**config.mk**
```make
export PLATFORM = ihp-sg13g2
export DESIGN_NAME = sel_mask_accum
export DESIGN_NICKNAME = d
export VERILOG_FILES = /design/src/rtl/sel_mask_accum.sv
export SDC_FILE = /design/constraint.sdc
export NUM_CORES = 1
export LEC_CHECK = 0
export ABC_AREA = 0
export BUFFER_PORTS_ARGS = -buffer_cell sg13g2_buf_2
export CORE_MARGIN = 22
export CORE_UTILIZATION = 40
export DETAILED_ROUTE_END_ITERATION = 8
export PLACE_DENSITY = 0.67
export SLEW_MARGIN = 30
export SYNTH_ARGS = -nofsm -noshare
export SYNTH_HDL_FRONTEND = slang
export SYNTH_SLANG_ARGS = --single-unit
```
**constraint.sdc**
```tcl
create_clock -name clk -period 1.4 [get_ports clk]
set_clock_uncertainty 0.1 [all_clocks]
set_input_delay 0.28 -clock clk [delete_from_list [all_inputs] [get_ports clk]]
set_output_delay 0.28 -clock clk [all_outputs]
set_load 0.02 [all_outputs]
```
**src/rtl/sel_mask_accum.sv**
```systemverilog
`default_nettype none
// ============================================================================
// Module   : sel_mask_accum
// Brief    : Accumulates a per-group lane selection mask from a stream of
//            select indices, with a term budget, duplicate/out-of-range
//            flags and a valid/ready group-close handshake.
// Revision : 1.0 - initial parametrised release
// ============================================================================
module sel_mask_accum #(
    parameter int NUM_OUT = 8,
    parameter int SEL_W   = 3,
    parameter int BUDGET  = 4,
    parameter int CNT_W   = 4
) (
    input  logic               clk,
    input  logic               reset,
    input  logic               clear,
    input  logic               in_valid,
    input  logic [SEL_W-1:0]   in_sel,
    input  logic               in_last,
    output logic               in_ready,
    output logic [NUM_OUT-1:0] mask_out,
    output logic [CNT_W-1:0]   set_count,
    output logic               out_valid,
    input  logic               out_ready,
    output logic               dup_pulse,
    output logic               drop_pulse
);

    typedef enum logic [0:0] {
        ST_ACCUM = 1'b0,
        ST_HOLD  = 1'b1
    } state_t;

    localparam logic [NUM_OUT-1:0] c_LANE0  = {{(NUM_OUT-1){1'b0}}, 1'b1};
    localparam logic [CNT_W-1:0]   c_BUDGET = CNT_W'(BUDGET);
    localparam logic [CNT_W-1:0]   c_ONE    = {{(CNT_W-1){1'b0}}, 1'b1};

    state_t             state_q, state_d;
    logic [NUM_OUT-1:0] mask_q, mask_d;
    logic [CNT_W-1:0]   cnt_q, cnt_d;
    logic               dup_q, dup_d;
    logic               drop_q, drop_d;

    logic               w_accept;
    logic               w_out_of_range;
    logic [NUM_OUT-1:0] w_onehot;
    logic               w_hit;

    assign w_accept       = in_valid && (state_q == ST_ACCUM);
    assign w_out_of_range = int'(in_sel) >= NUM_OUT;
    // The shift yields zero for out-of-range indices, so w_hit is safe to
    // evaluate for any select value.
    assign w_onehot       = c_LANE0 << in_sel;
    assign w_hit          = |(mask_q & w_onehot);

    always_comb begin
        state_d = state_q;
        mask_d  = mask_q;
        cnt_d   = cnt_q;
        dup_d   = 1'b0;
        drop_d  = 1'b0;
        case (state_q)
            ST_ACCUM: begin
                if (w_accept) begin
                    if (w_out_of_range) begin
                        drop_d = 1'b1;
                    end else if (w_hit) begin
                        dup_d = 1'b1;
                    end else if (cnt_q == c_BUDGET) begin
                        drop_d = 1'b1;
                    end else begin
                        mask_d = mask_q | w_onehot;
                        cnt_d  = cnt_q + c_ONE;
                    end
                    if (in_last) begin
                        state_d = ST_HOLD;
                    end
                end
            end
            ST_HOLD: begin
                if (out_ready) begin
                    mask_d  = '0;
                    cnt_d   = '0;
                    state_d = ST_ACCUM;
                end
            end
            default: begin
                state_d = ST_ACCUM;
                mask_d  = '0;
                cnt_d   = '0;
            end
        endcase
    end

    // Reset and clear have identical effect; a beat seen alongside either
    // is dropped silently.
    always_ff @(posedge clk) begin
        if (reset || clear) begin
            state_q <= ST_ACCUM;
            mask_q  <= '0;
            cnt_q   <= '0;
            dup_q   <= 1'b0;
            drop_q  <= 1'b0;
        end else begin
            state_q <= state_d;
            mask_q  <= mask_d;
            cnt_q   <= cnt_d;
            dup_q   <= dup_d;
            drop_q  <= drop_d;
        end
    end

    assign in_ready   = (state_q == ST_ACCUM);
    assign out_valid  = (state_q == ST_HOLD);
    assign mask_out   = mask_q;
    assign set_count  = cnt_q;
    assign dup_pulse  = dup_q;
    assign drop_pulse = drop_q;

endmodule
`default_nettype wire

```
After elaboration in Yosys (flattened, before gate mapping)
Index checks and enable logic that the tools add are counted.
- bits in registers: 15
- latch bits: 0
- RAM bits: 0
- ROM bits: 0
- input port bits: 9
- output and inout bits: 16
- logic and storage cells: 38
- memories kept: 0
- add/sub/neg operators: 1
- multiply operators: 0
- div/mod/pow operators: 0
- order comparisons: 0
- equal/unequal tests: 5
- shift-type cells: 1
- mux-type cells: 16
- bitwise operators: 4
- reductions and logical operators: 6
- operators by type and width (operator ; number):
    8-bit two-way mux ; 4
    4-bit two-way mux ; 4
    8-bit one-hot mux with 2 select lines ; 1
    11-bit OR reduction ; 1
    8-bit bitwise AND ; 1
    8-bit OR ; 1
    4-bit one-hot mux with 2 select lines ; 1
    8-bit OR reduction ; 1
    1-bit by 3-bit << shifter with 8-bit output, first input constant ; 1
    2-bit inequality test, second input constant ; 3
    1-bit two-way mux ; 5
    4-bit by 1-bit adder with 4-bit output, second input constant ; 1
    4-bit by 3-bit == test with 1-bit output, second input constant ; 1
    4-bit AND reduction ; 1
    3-bit OR reduction ; 1
    2-bit by 1-bit inequality test with 1-bit output, second input constant ; 1
    1-bit NOT ; 2
    1-bit one-hot mux with 2 select lines ; 1
    1-bit logical AND ; 1
    1-bit logical OR ; 1

Logic depth before layout (Yosys ltp)
Gate-level depths: netlist of run 1.
- depth in word-level cells: 6
- mapped depth: 6
- depth with buffers taken out: 4

Worst setup path before layout of run 1
No wires, ideal clock.
- kind: input-to-reg
- from: in in_sel[0]
- to: reg cnt_q[0], in the netlist set_count[0]
- setup time: 0.118 ns
- arrival time: 1.009 ns
- path slack: 0.174 ns
- stages on the path: 6
- path buffers: 2
- cells stage by stage: buf_8 -> mux2_1 -> a221oi_1 -> buf_2 -> nand4_1 -> mux2_1
- cells in the longest elaborated chain, start to end: 5
- ends and longest elaborated chain (element ; RTL line ; source):
    from (decl) ; 19 ; input logic [SEL_W-1:0] in_sel,
    1-bit by 3-bit << shifter with 8-bit output ; 54 ; assign w_onehot = c_LANE0 << in_sel;
    8-bit bitwise AND ; 55 ; assign w_hit = |(mask_q & w_onehot);
    8-bit OR reduction ; 55 ;
    2-bit inequality test (no line) ; -- ;
    4-bit AND reduction (no line) ; -- ;
    to (signal assigned) ; 108 ; cnt_q <= cnt_d;
    to (decl) ; 41 ; logic [CNT_W-1:0] cnt_q, cnt_d;
Every way passes these cells.
A chain may end at the register's enable or synchronous reset.

Worst setup path after layout of run 1
- from: in in_sel[0]
- to: reg cnt_q[1], in the netlist set_count[1]
Same word-level chain as after synthesis.

==> flow_summary.json, run 1 <==
{
  "dp_hpwl_mm": 2.51,
  "powerDensity_mw_per_mm2": 420,
  "gr-total-overflow": 0,
  "syn_area_sq_mm": 0.00157,
  "status": "complete, no violations",
  "cp.required_ps": 1370,
  "die_h_microns": 107,
  "nWellTaps": 0,
  "drt_iter0_drc": 44,
  "cellLeakagePower_nw": 116,
  "grt_pass1_vias": 786,
  "final_layout_size_suffix_gt1_share_pct": 22.1,
  "insertedDiodeCount": 0,
  "crit_type": "input port to flop",
  "cts_root_buffer": "buf_2",
  "synth_compound_area_share_pct": 10.7,
  "antenna_found_initial": 0,
  "fmax_ghz": 0.833,
  "cts-buffers-inserted": 5,
  "final.setup.tns_ps": 0,
  "synthDistinctLibCells": 24,
  "grt_pass1_wl_mm": 4.86,
  "worst_setup_path_start_kind": "input port",
  "setup_viol": 0,
  "synth_area_per_cell_sq_um": 15.4,
  "port_buffers": 24,
  "intPower_w": 0.000685,
  "synth_xor_area_share_pct": 0,
  "rsz0062_at_grt": "false",
  "rows": 16,
  "drt_drc_violations_left": 0,
  "die_w_microns": 107,
  "seq_power_share_pct": 71.6,
  "num_vias": 784,
  "dp.cells": 143,
  "coreArea_sq_mm": 0.00377,
  "drv_slew": 0,
  "clkPwrFrac_pct": 20.2,
  "htreeDepth": 2,
  "synth_top_flop_cell": "dfrbpq_1",
  "swShare_pct": 16.6,
  "min_period_ps": 1200,
  "synthTopCellsByCount": "dfrbpq_1, inv_1, nor2_1, nand2_1, nand4_1",
  "final_cells": 149,
  "vdd_ir_drop_max_uv": 3850,
  "grt_max_degree": 9,
  "start_util_pct": 41.6,
  "grt_usage_pct": 4.15,
  "power_switching_w": 0.000136,
  "tightest_slew_ps": 254,
  "hold_class": "input port to flop",
  "pin_count": 25,
  "hold_violations": 0,
  "synth_top_area_share_pct": 46.8,
  "yosysSeqAreaShare_pct": 46.8,
  "min_period_over_period_pct": 85.7,
  "cts_sinks": 15,
  "ant_nets": 0,
  "cts_tree": "built",
  "wl_per_cell_microns": 20.6,
  "comb_power_share_pct": 8.2,
  "drv_fanout": 0,
  "nets": 159,
  "gp_congestion": 0.490,
  "clkTransAtPathRegs_ps": 50,
  "max-slew-margin-rel_pct": 89.9,
  "ctsLongestPathBuffers": 2,
  "drtPass1Iterations": 4,
  "cp.arrival_ps": 1170,
  "post-cts-setup-buffer-count": 0,
  "clk_latency_ps": 180,
  "synth_cells": 102,
  "synth.area.top_cells": "dfrbpq_1, mux2_1, nand4_1",
  "wirelength_mm": 3.07,
  "yosys.area.top_type": "dfrbpq_1",
  "dieArea_sq_mm": 0.0114,
  "synthSimpleGateAreaFrac_pct": 29.6,
  "crit_fanout": 8,
  "r2r_setup_slack_ps": 250,
  "area_growth_syn_to_layout_pct": 24.2,
  "muxShareOfSynthArea_pct": 5.77,
  "yosysMostFrequentCell": "dfrbpq_1",
  "synth_seq_cells": 15,
  "drv_cap": 0,
  "synth_comb_area_leader": "simple AND/OR/NAND/NOR gates",
  "viasPerCell": 5.26,
  "ys_warn_count": 1,
  "endpoint_kind": "flop"
}
-- per-stage QoR --
stage	setup WS (ps)	hold slack [ps]	area (sq um)	util [%]	total power, W
4_1_cts	166	177	1950	51.6	0.000827
5_1_grt	135	174	1950	51.7	0.000853
3_5_place_dp	32.0	198	1900	50.2	0.000662
6_report	200	191	1950	51.7	0.000821
3_3_place_gp	62.1	193	1900	50.2	0.000661
2_1_floorplan	174	229	1670	-	0.000640
-- cell usage in the layout (no fill, tap or decap), types with 2 or more instances in the layout --
master	count
nand2_1	8
nand2b_1	4
a221oi_1	2
nor2_1	9
a21oi_1	5
o21ai_1	4
buf_2	31
a21oi_2	2
a22oi_1	2
buf_1	6
nor2b_1	7
dfrbpq_1	15
nand4_1	8
and4_1	3
tiehi	15
inv_1	10
nand3_1	3
mux2_1	5
and2_1	6
-- registers in the layout (all words and copies together) (netlist names) --
| register | count |
|---|---|
| mask_out | 8 |
| set_count | 4 |
| drop_pulse | 1 |
| dup_pulse | 1 |
| out_valid | 1 |
-- layout make-up --
cell class	count	area (sq um)
fill	246	1820
sequential	15	735
multi-input combinational	72	729
timing repair buffer	32	279
tie	15	109
inverter	9	49.0
clock buffer	5	45.4
clock inverter	1	5.44
-- worst max-delay path, stage by stage --
cell and delay [ps]:
buf_2 80, buf_2 110, nor2_1 60, a221oi_1 180, buf_2 170, nand4_1 130
mux2_1 160
-- logic make-up after synthesis --
kind of cell | Yosys count
AO/OA/AOI/OAI | 16
other | 1
AND/OR/NAND/NOR | 51
flip-flops | 15
buffers and inverters | 14
multiplexers | 5
-- per-layer routing --
metal	GRT usage, %	vias up	routed length, microns
Metal2	11.4	332	1810
Metal1	-	442	-
Metal4	0	0	26
Metal3	5.93	10	1240
Metal5	0	-	0
-- repair_timing --
| item | CTS | global route |
|---|---|---|
| hold buffers | 0 | 0 |
| resized for setup | 0 | 1 |
| endpoints found under the setup margin | 0 | 1 |
-- final timing paths --
path	cells after the start	to	startpoint
min reg2reg	2	mask_out[3]	mask_out[3]
max reg2reg	5	set_count[1]	mask_out[5]
min	3	out_valid	in_last
max	7	set_count[1]	in_sel[0]
-- power groups by stage --
stage	Combinational (W)	Sequential (W)	Clock, W
after global placement	0.0000651	0.000596	0
after detailed placement	0.0000660	0.000596	0
after CTS	0.0000663	0.000587	0.000173
final	0.0000675	0.000588	0.000165
after floorplan	0.0000403	0.000600	0
after global routing	0.0000750	0.000587	0.000191
Note: power is estimated with default switching activity, not from simulation.
==> inputs of run 2 (changes only) <==
--- a/config.mk
+++ b/config.mk
@@ -11,6 +11,7 @@
 export CORE_UTILIZATION = 40
 export DETAILED_ROUTE_END_ITERATION = 8
 export PLACE_DENSITY = 0.67
+export RECOVER_POWER = 25
 export SLEW_MARGIN = 30
 export SYNTH_ARGS = -nofsm -noshare
 export SYNTH_HDL_FRONTEND = slang
==> flow_summary.json, run 2 (synthesis gave the netlist of run 1 again) <==
{
  "drt_drc_violations_left": 0,
  "drv_cap": 0,
  "area_growth_syn_to_layout_pct": 23.6,
  "antenna_found_initial": 0,
  "cellLeakagePower_nw": 116,
  "fmax_ghz": 0.832,
  "hold_class": "input port to flop",
  "ctsLongestPathBuffers": 2,
  "cts_sinks": 15,
  "clkTransAtPathRegs_ps": 50,
  "final_common_cell": "buf_2",
  "clk_latency_ps": 180,
  "final.setup.tns_ps": 0,
  "viasPerCell": 5.30,
  "grt_pass1_wl_mm": 4.86,
  "wl_per_cell_microns": 20.6,
  "htreeDepth": 2,
  "nWellTaps": 0,
  "setup_viol": 0,
  "cts-buffers-inserted": 5,
  "endpoint_kind": "flop",
  "final_layout_size_suffix_gt1_share_pct": 18.1,
  "final_cell_mix": "buf_2, dfrbpq_1, tiehi",
  "clkPwrFrac_pct": 20.0,
  "post-cts-setup-buffer-count": 0,
  "cts_tree": "built",
  "use_metal4_pct": 0,
  "pin_count": 25,
  "power_switching_w": 0.000134,
  "num_vias": 789,
  "grt_max_degree": 9,
  "cts_root_buffer": "buf_2",
  "seq_power_share_pct": 71.8,
  "comb_power_share_pct": 8.2,
  "crit_type": "input port to flop",
  "intPower_w": 0.000684,
  "cp.required_ps": 1370,
  "min_period_ps": 1200,
  "hold_violations": 0,
  "dp_hpwl_mm": 2.51,
  "insertedDiodeCount": 0,
  "use_metal2_pct": 11.4,
  "wirelength_mm": 3.08,
  "grt_use_metal3_pct": 5.93,
  "dieArea_sq_mm": 0.0114,
  "drv_slew": 0,
  "top_usage_layer": "Metal2",
  "swShare_pct": 16.4,
  "crit_fanout": 8,
  "gp_congestion": 0.490,
  "postCtsHoldBufs": 0,
  "tightest_slew_ps": 254,
  "die_h_microns": 107,
  "coreArea_sq_mm": 0.00377,
  "final_cells": 149,
  "drtPass1Iterations": 4,
  "rsz0062_at_grt": "false",
  "largest_reg_flops": 8,
  "start_util_pct": 41.6,
  "nets": 159,
  "vdd_ir_drop_max_uv": 3800,
  "drt_iter0_drc": 46,
  "drv_fanout": 0,
  "worst_setup_path_start_kind": "input port",
  "ant_nets": 0,
  "status": "complete, no violations",
  "grt_pass1_vias": 786,
  "powerDensity_mw_per_mm2": 422,
  "cp.arrival_ps": 1170,
  "dp.cells": 143,
  "port_buffers": 24,
  "max-slew-margin-rel_pct": 89.9,
  "gr-total-overflow": 0,
  "rows": 16,
  "nFillCells": 248,
  "die_w_microns": 107,
  "min_period_over_period_pct": 85.8,
  "grt_usage_pct": 4.15
}
-- run 2: stage by stage --
step / hold WS [ps] / utilization, % / power, W / area [sq um] / worst slack [ps]
2_1_floorplan: 229 / - / 0.000640 / 1670 / 174
3_3_place_gp: 193 / 50.2 / 0.000661 / 1900 / 62.1
3_5_place_dp: 198 / 50.2 / 0.000662 / 1900 / 32.0
4_1_cts: 177 / 51.6 / 0.000827 / 1950 / 166
5_1_grt: 174 / 51.4 / 0.000853 / 1940 / 135
6_report: 194 / 51.4 / 0.000819 / 1940 / 198
-- run 2: worst max-delay path, cell delays in order --
cell      delay [ps]
buf_2             80
buf_2            110
nor2_1            60
a221oi_1         180
buf_2            170
nand4_1          130
mux2_1           160
-- run 2: final timing paths --
check	from	slack, ps	cells after the start	to
worst min register to register	mask_out[0]	210	2	mask_out[0]
worst max register to register	mask_out[5]	250	5	set_count[1]
worst min-delay path	in_last	190	3	out_valid
worst max-delay path	in_sel[0]	200	7	set_count[1]
-- run 2: power groups by stage --
stage / clock [W] / combinational (W) / sequential (W)
floorplan: 0 / 0.0000403 / 0.000600
global route: 0.000191 / 0.0000747 / 0.000587
CTS: 0.000173 / 0.0000663 / 0.000587
global placement: 0 / 0.0000651 / 0.000596
finish: 0.000164 / 0.0000673 / 0.000588
detailed placement: 0 / 0.0000660 / 0.000596
-- run 2: final cells by class --
| cell class | count | area, sq um | area share, % |
|---|---|---|---|
| Sequential cell | 15 | 735 | 37.9 |
| Multi-Input combinational cell | 72 | 729 | 37.6 |
| Timing Repair Buffer | 32 | 269 | 13.8 |
| Tie cell | 15 | 109 | 5.61 |
| Inverter | 9 | 49.0 | 2.52 |
| Clock buffer | 5 | 45.4 | 2.34 |
| Clock inverter | 1 | 5.44 | 0.280 |
-- run 2: timing repair --
item	in CTS	in global routing
setup endpoints to repair	0	1
resized for setup	0	1
hold endpoints to repair	0	0
-- run 2: layer usage --
metal | wire length [microns] | vias to the layer above | share of wire (%)
Metal5 | 25 | - | 0.81
Metal4 | 60 | 3 | 2.0
Metal3 | 1240 | 16 | 40
Metal2 | 1750 | 329 | 57
Metal1 | - | 441 | -
==> inputs of run 3 (changes only) <==
--- a/config.mk
+++ b/config.mk
@@ -6,12 +6,13 @@
 export NUM_CORES = 1
 export LEC_CHECK = 0
 export ABC_AREA = 0
-export BUFFER_PORTS_ARGS = -buffer_cell sg13g2_buf_2
 export CORE_MARGIN = 22
 export CORE_UTILIZATION = 40
 export DETAILED_ROUTE_END_ITERATION = 8
-export PLACE_DENSITY = 0.67
+export DONT_BUFFER_PORTS = 1
+export PLACE_DENSITY = 0.6
 export RECOVER_POWER = 25
+export REMOVE_ABC_BUFFERS = 1
 export SLEW_MARGIN = 30
 export SYNTH_ARGS = -nofsm -noshare
 export SYNTH_HDL_FRONTEND = slang
==> flow_summary.json, run 3 (synthesis gave the netlist of run 1 again) <==
{
  "status": "complete, no violations",
  "min_period_over_period_pct": 87.1,
  "drt_iter0_drc": 72,
  "rsz0062_at_grt": "false",
  "nWellTaps": 0,
  "fmax_ghz": 0.820,
  "cts-buffers-inserted": 5,
  "gp_congestion": 0.483,
  "grt_pass1_vias": 728,
  "r2r_setup_slack_ps": 180,
  "largest_reg_flops": 8,
  "postCtsHoldBufs": 0,
  "multi_input_area_sq_um": 724,
  "tightest_slew_ps": 247,
  "antenna_found_initial": 0,
  "final_cells": 124,
  "die_h_microns": 107,
  "post-cts-setup-buffer-count": 0,
  "ant_nets": 0,
  "vdd_ir_drop_max_uv": 2490,
  "dieArea_sq_mm": 0.0114,
  "holdWs_ps": 117,
  "cts_tree": "built",
  "nets": 134,
  "hold_class": "input port to flop",
  "cts_root_buffer": "buf_2",
  "pin_count": 25,
  "crit_type": "flop to flop",
  "clk_latency_ps": 180,
  "wl_per_cell_microns": 23.7,
  "die_w_microns": 107,
  "cp.required_ps": 1370,
  "dp_hpwl_mm": 2.41,
  "final.setup.tns_ps": 0,
  "clkTransAtPathRegs_ps": 50,
  "max-slew-margin-rel_pct": 90.1,
  "num_vias": 729,
  "dp.cells": 118,
  "rows": 16,
  "grt_usage_pct": 3.98,
  "finalPower_w": 0.000803,
  "ctsLongestPathBuffers": 2,
  "drtPass1Iterations": 4,
  "port_buffers": 0,
  "post_cts_resized": 0,
  "final_layout_size_suffix_gt1_share_pct": 4.84,
  "min_period_ps": 1220,
  "drv_cap": 0,
  "worst_setup_path_start_kind": "flop",
  "coreArea_sq_mm": 0.00377,
  "grt_max_degree": 11,
  "htreeDepth": 2,
  "endpoint_kind": "flop",
  "nFillCells": 237,
  "regArea_sq_um": 735,
  "cellLeakagePower_nw": 132,
  "cts_sinks": 15,
  "drt_drc_violations_left": 0,
  "wirelength_mm": 2.93,
  "setup_viol": 0,
  "viasPerCell": 5.88,
  "gr-total-overflow": 0,
  "start_util_pct": 41.6,
  "grt_pass1_wl_mm": 4.61,
  "cp.arrival_ps": 1190,
  "hold_violations": 0,
  "powerDensity_mw_per_mm2": 467,
  "crit_fanout": 8,
  "final_cell_mix": "dfrbpq_1, tiehi, inv_1",
  "drv_slew": 0,
  "drv_fanout": 0,
  "insertedDiodeCount": 0,
  "area_growth_syn_to_layout_pct": 9.35
}
[run 3: cell count changes in the layout (fill, tap and decap cells not counted)]
| cell | previous run | this run |
|---|---|---|
| a21oi_2 | 2 | 1 |
| buf_1 | 12 | 7 |
| buf_2 | 25 | 5 |
| a21oi_1 | 5 | 6 |
[run 3: final timing paths]
check                           depth (start not counted)          from      endpoint
worst max register to register                          6   mask_out[5]  set_count[3]
worst max-delay path                                    6   mask_out[5]  set_count[3]
worst min-delay path                                    2     in_sel[1]   mask_out[6]
worst min register to register                          3  set_count[2]    drop_pulse
[run 3: routing by layer]
metal / wire [microns] / global-route usage [%]
Metal3: 1140 / 5.70
Metal5: 6 / 0
Metal4: 64 / 0
Metal2: 1720 / 10.9
[run 3: cell type report]
class,instances,area share (%)
clock buffer,5,2.64
clock inverter,1,0.317
inverter,9,2.85
multi-input combinational,72,42.1
sequential,15,42.8
tie,15,6.34
timing repair buffer,7,2.96
[run 3: worst max-delay path, cell delays in order, from the launching register on]
cell and delay (ps):
dfrbpq_1 240, mux2_1 140, a221oi_1 130, buf_1 180, buf_1 120, and4_1 140
o21ai_1 50
[run 3: power breakdown]
group          internal, W  switching, W
logic            0.0000167     0.0000276
clock network    0.0000726     0.0000945
registers         0.000585    0.00000625
total             0.000674      0.000128
[run 3: through the flow]
stage          utilization [%]  cell area, sq um  worst slack (ps)
2_1_floorplan                -              1620              85.9
3_3_place_gp              44.2              1670               164
3_5_place_dp              44.2              1670               130
4_1_cts                   45.5              1720               176
5_1_grt                   45.5              1720              59.5
6_report                  45.5              1720               181
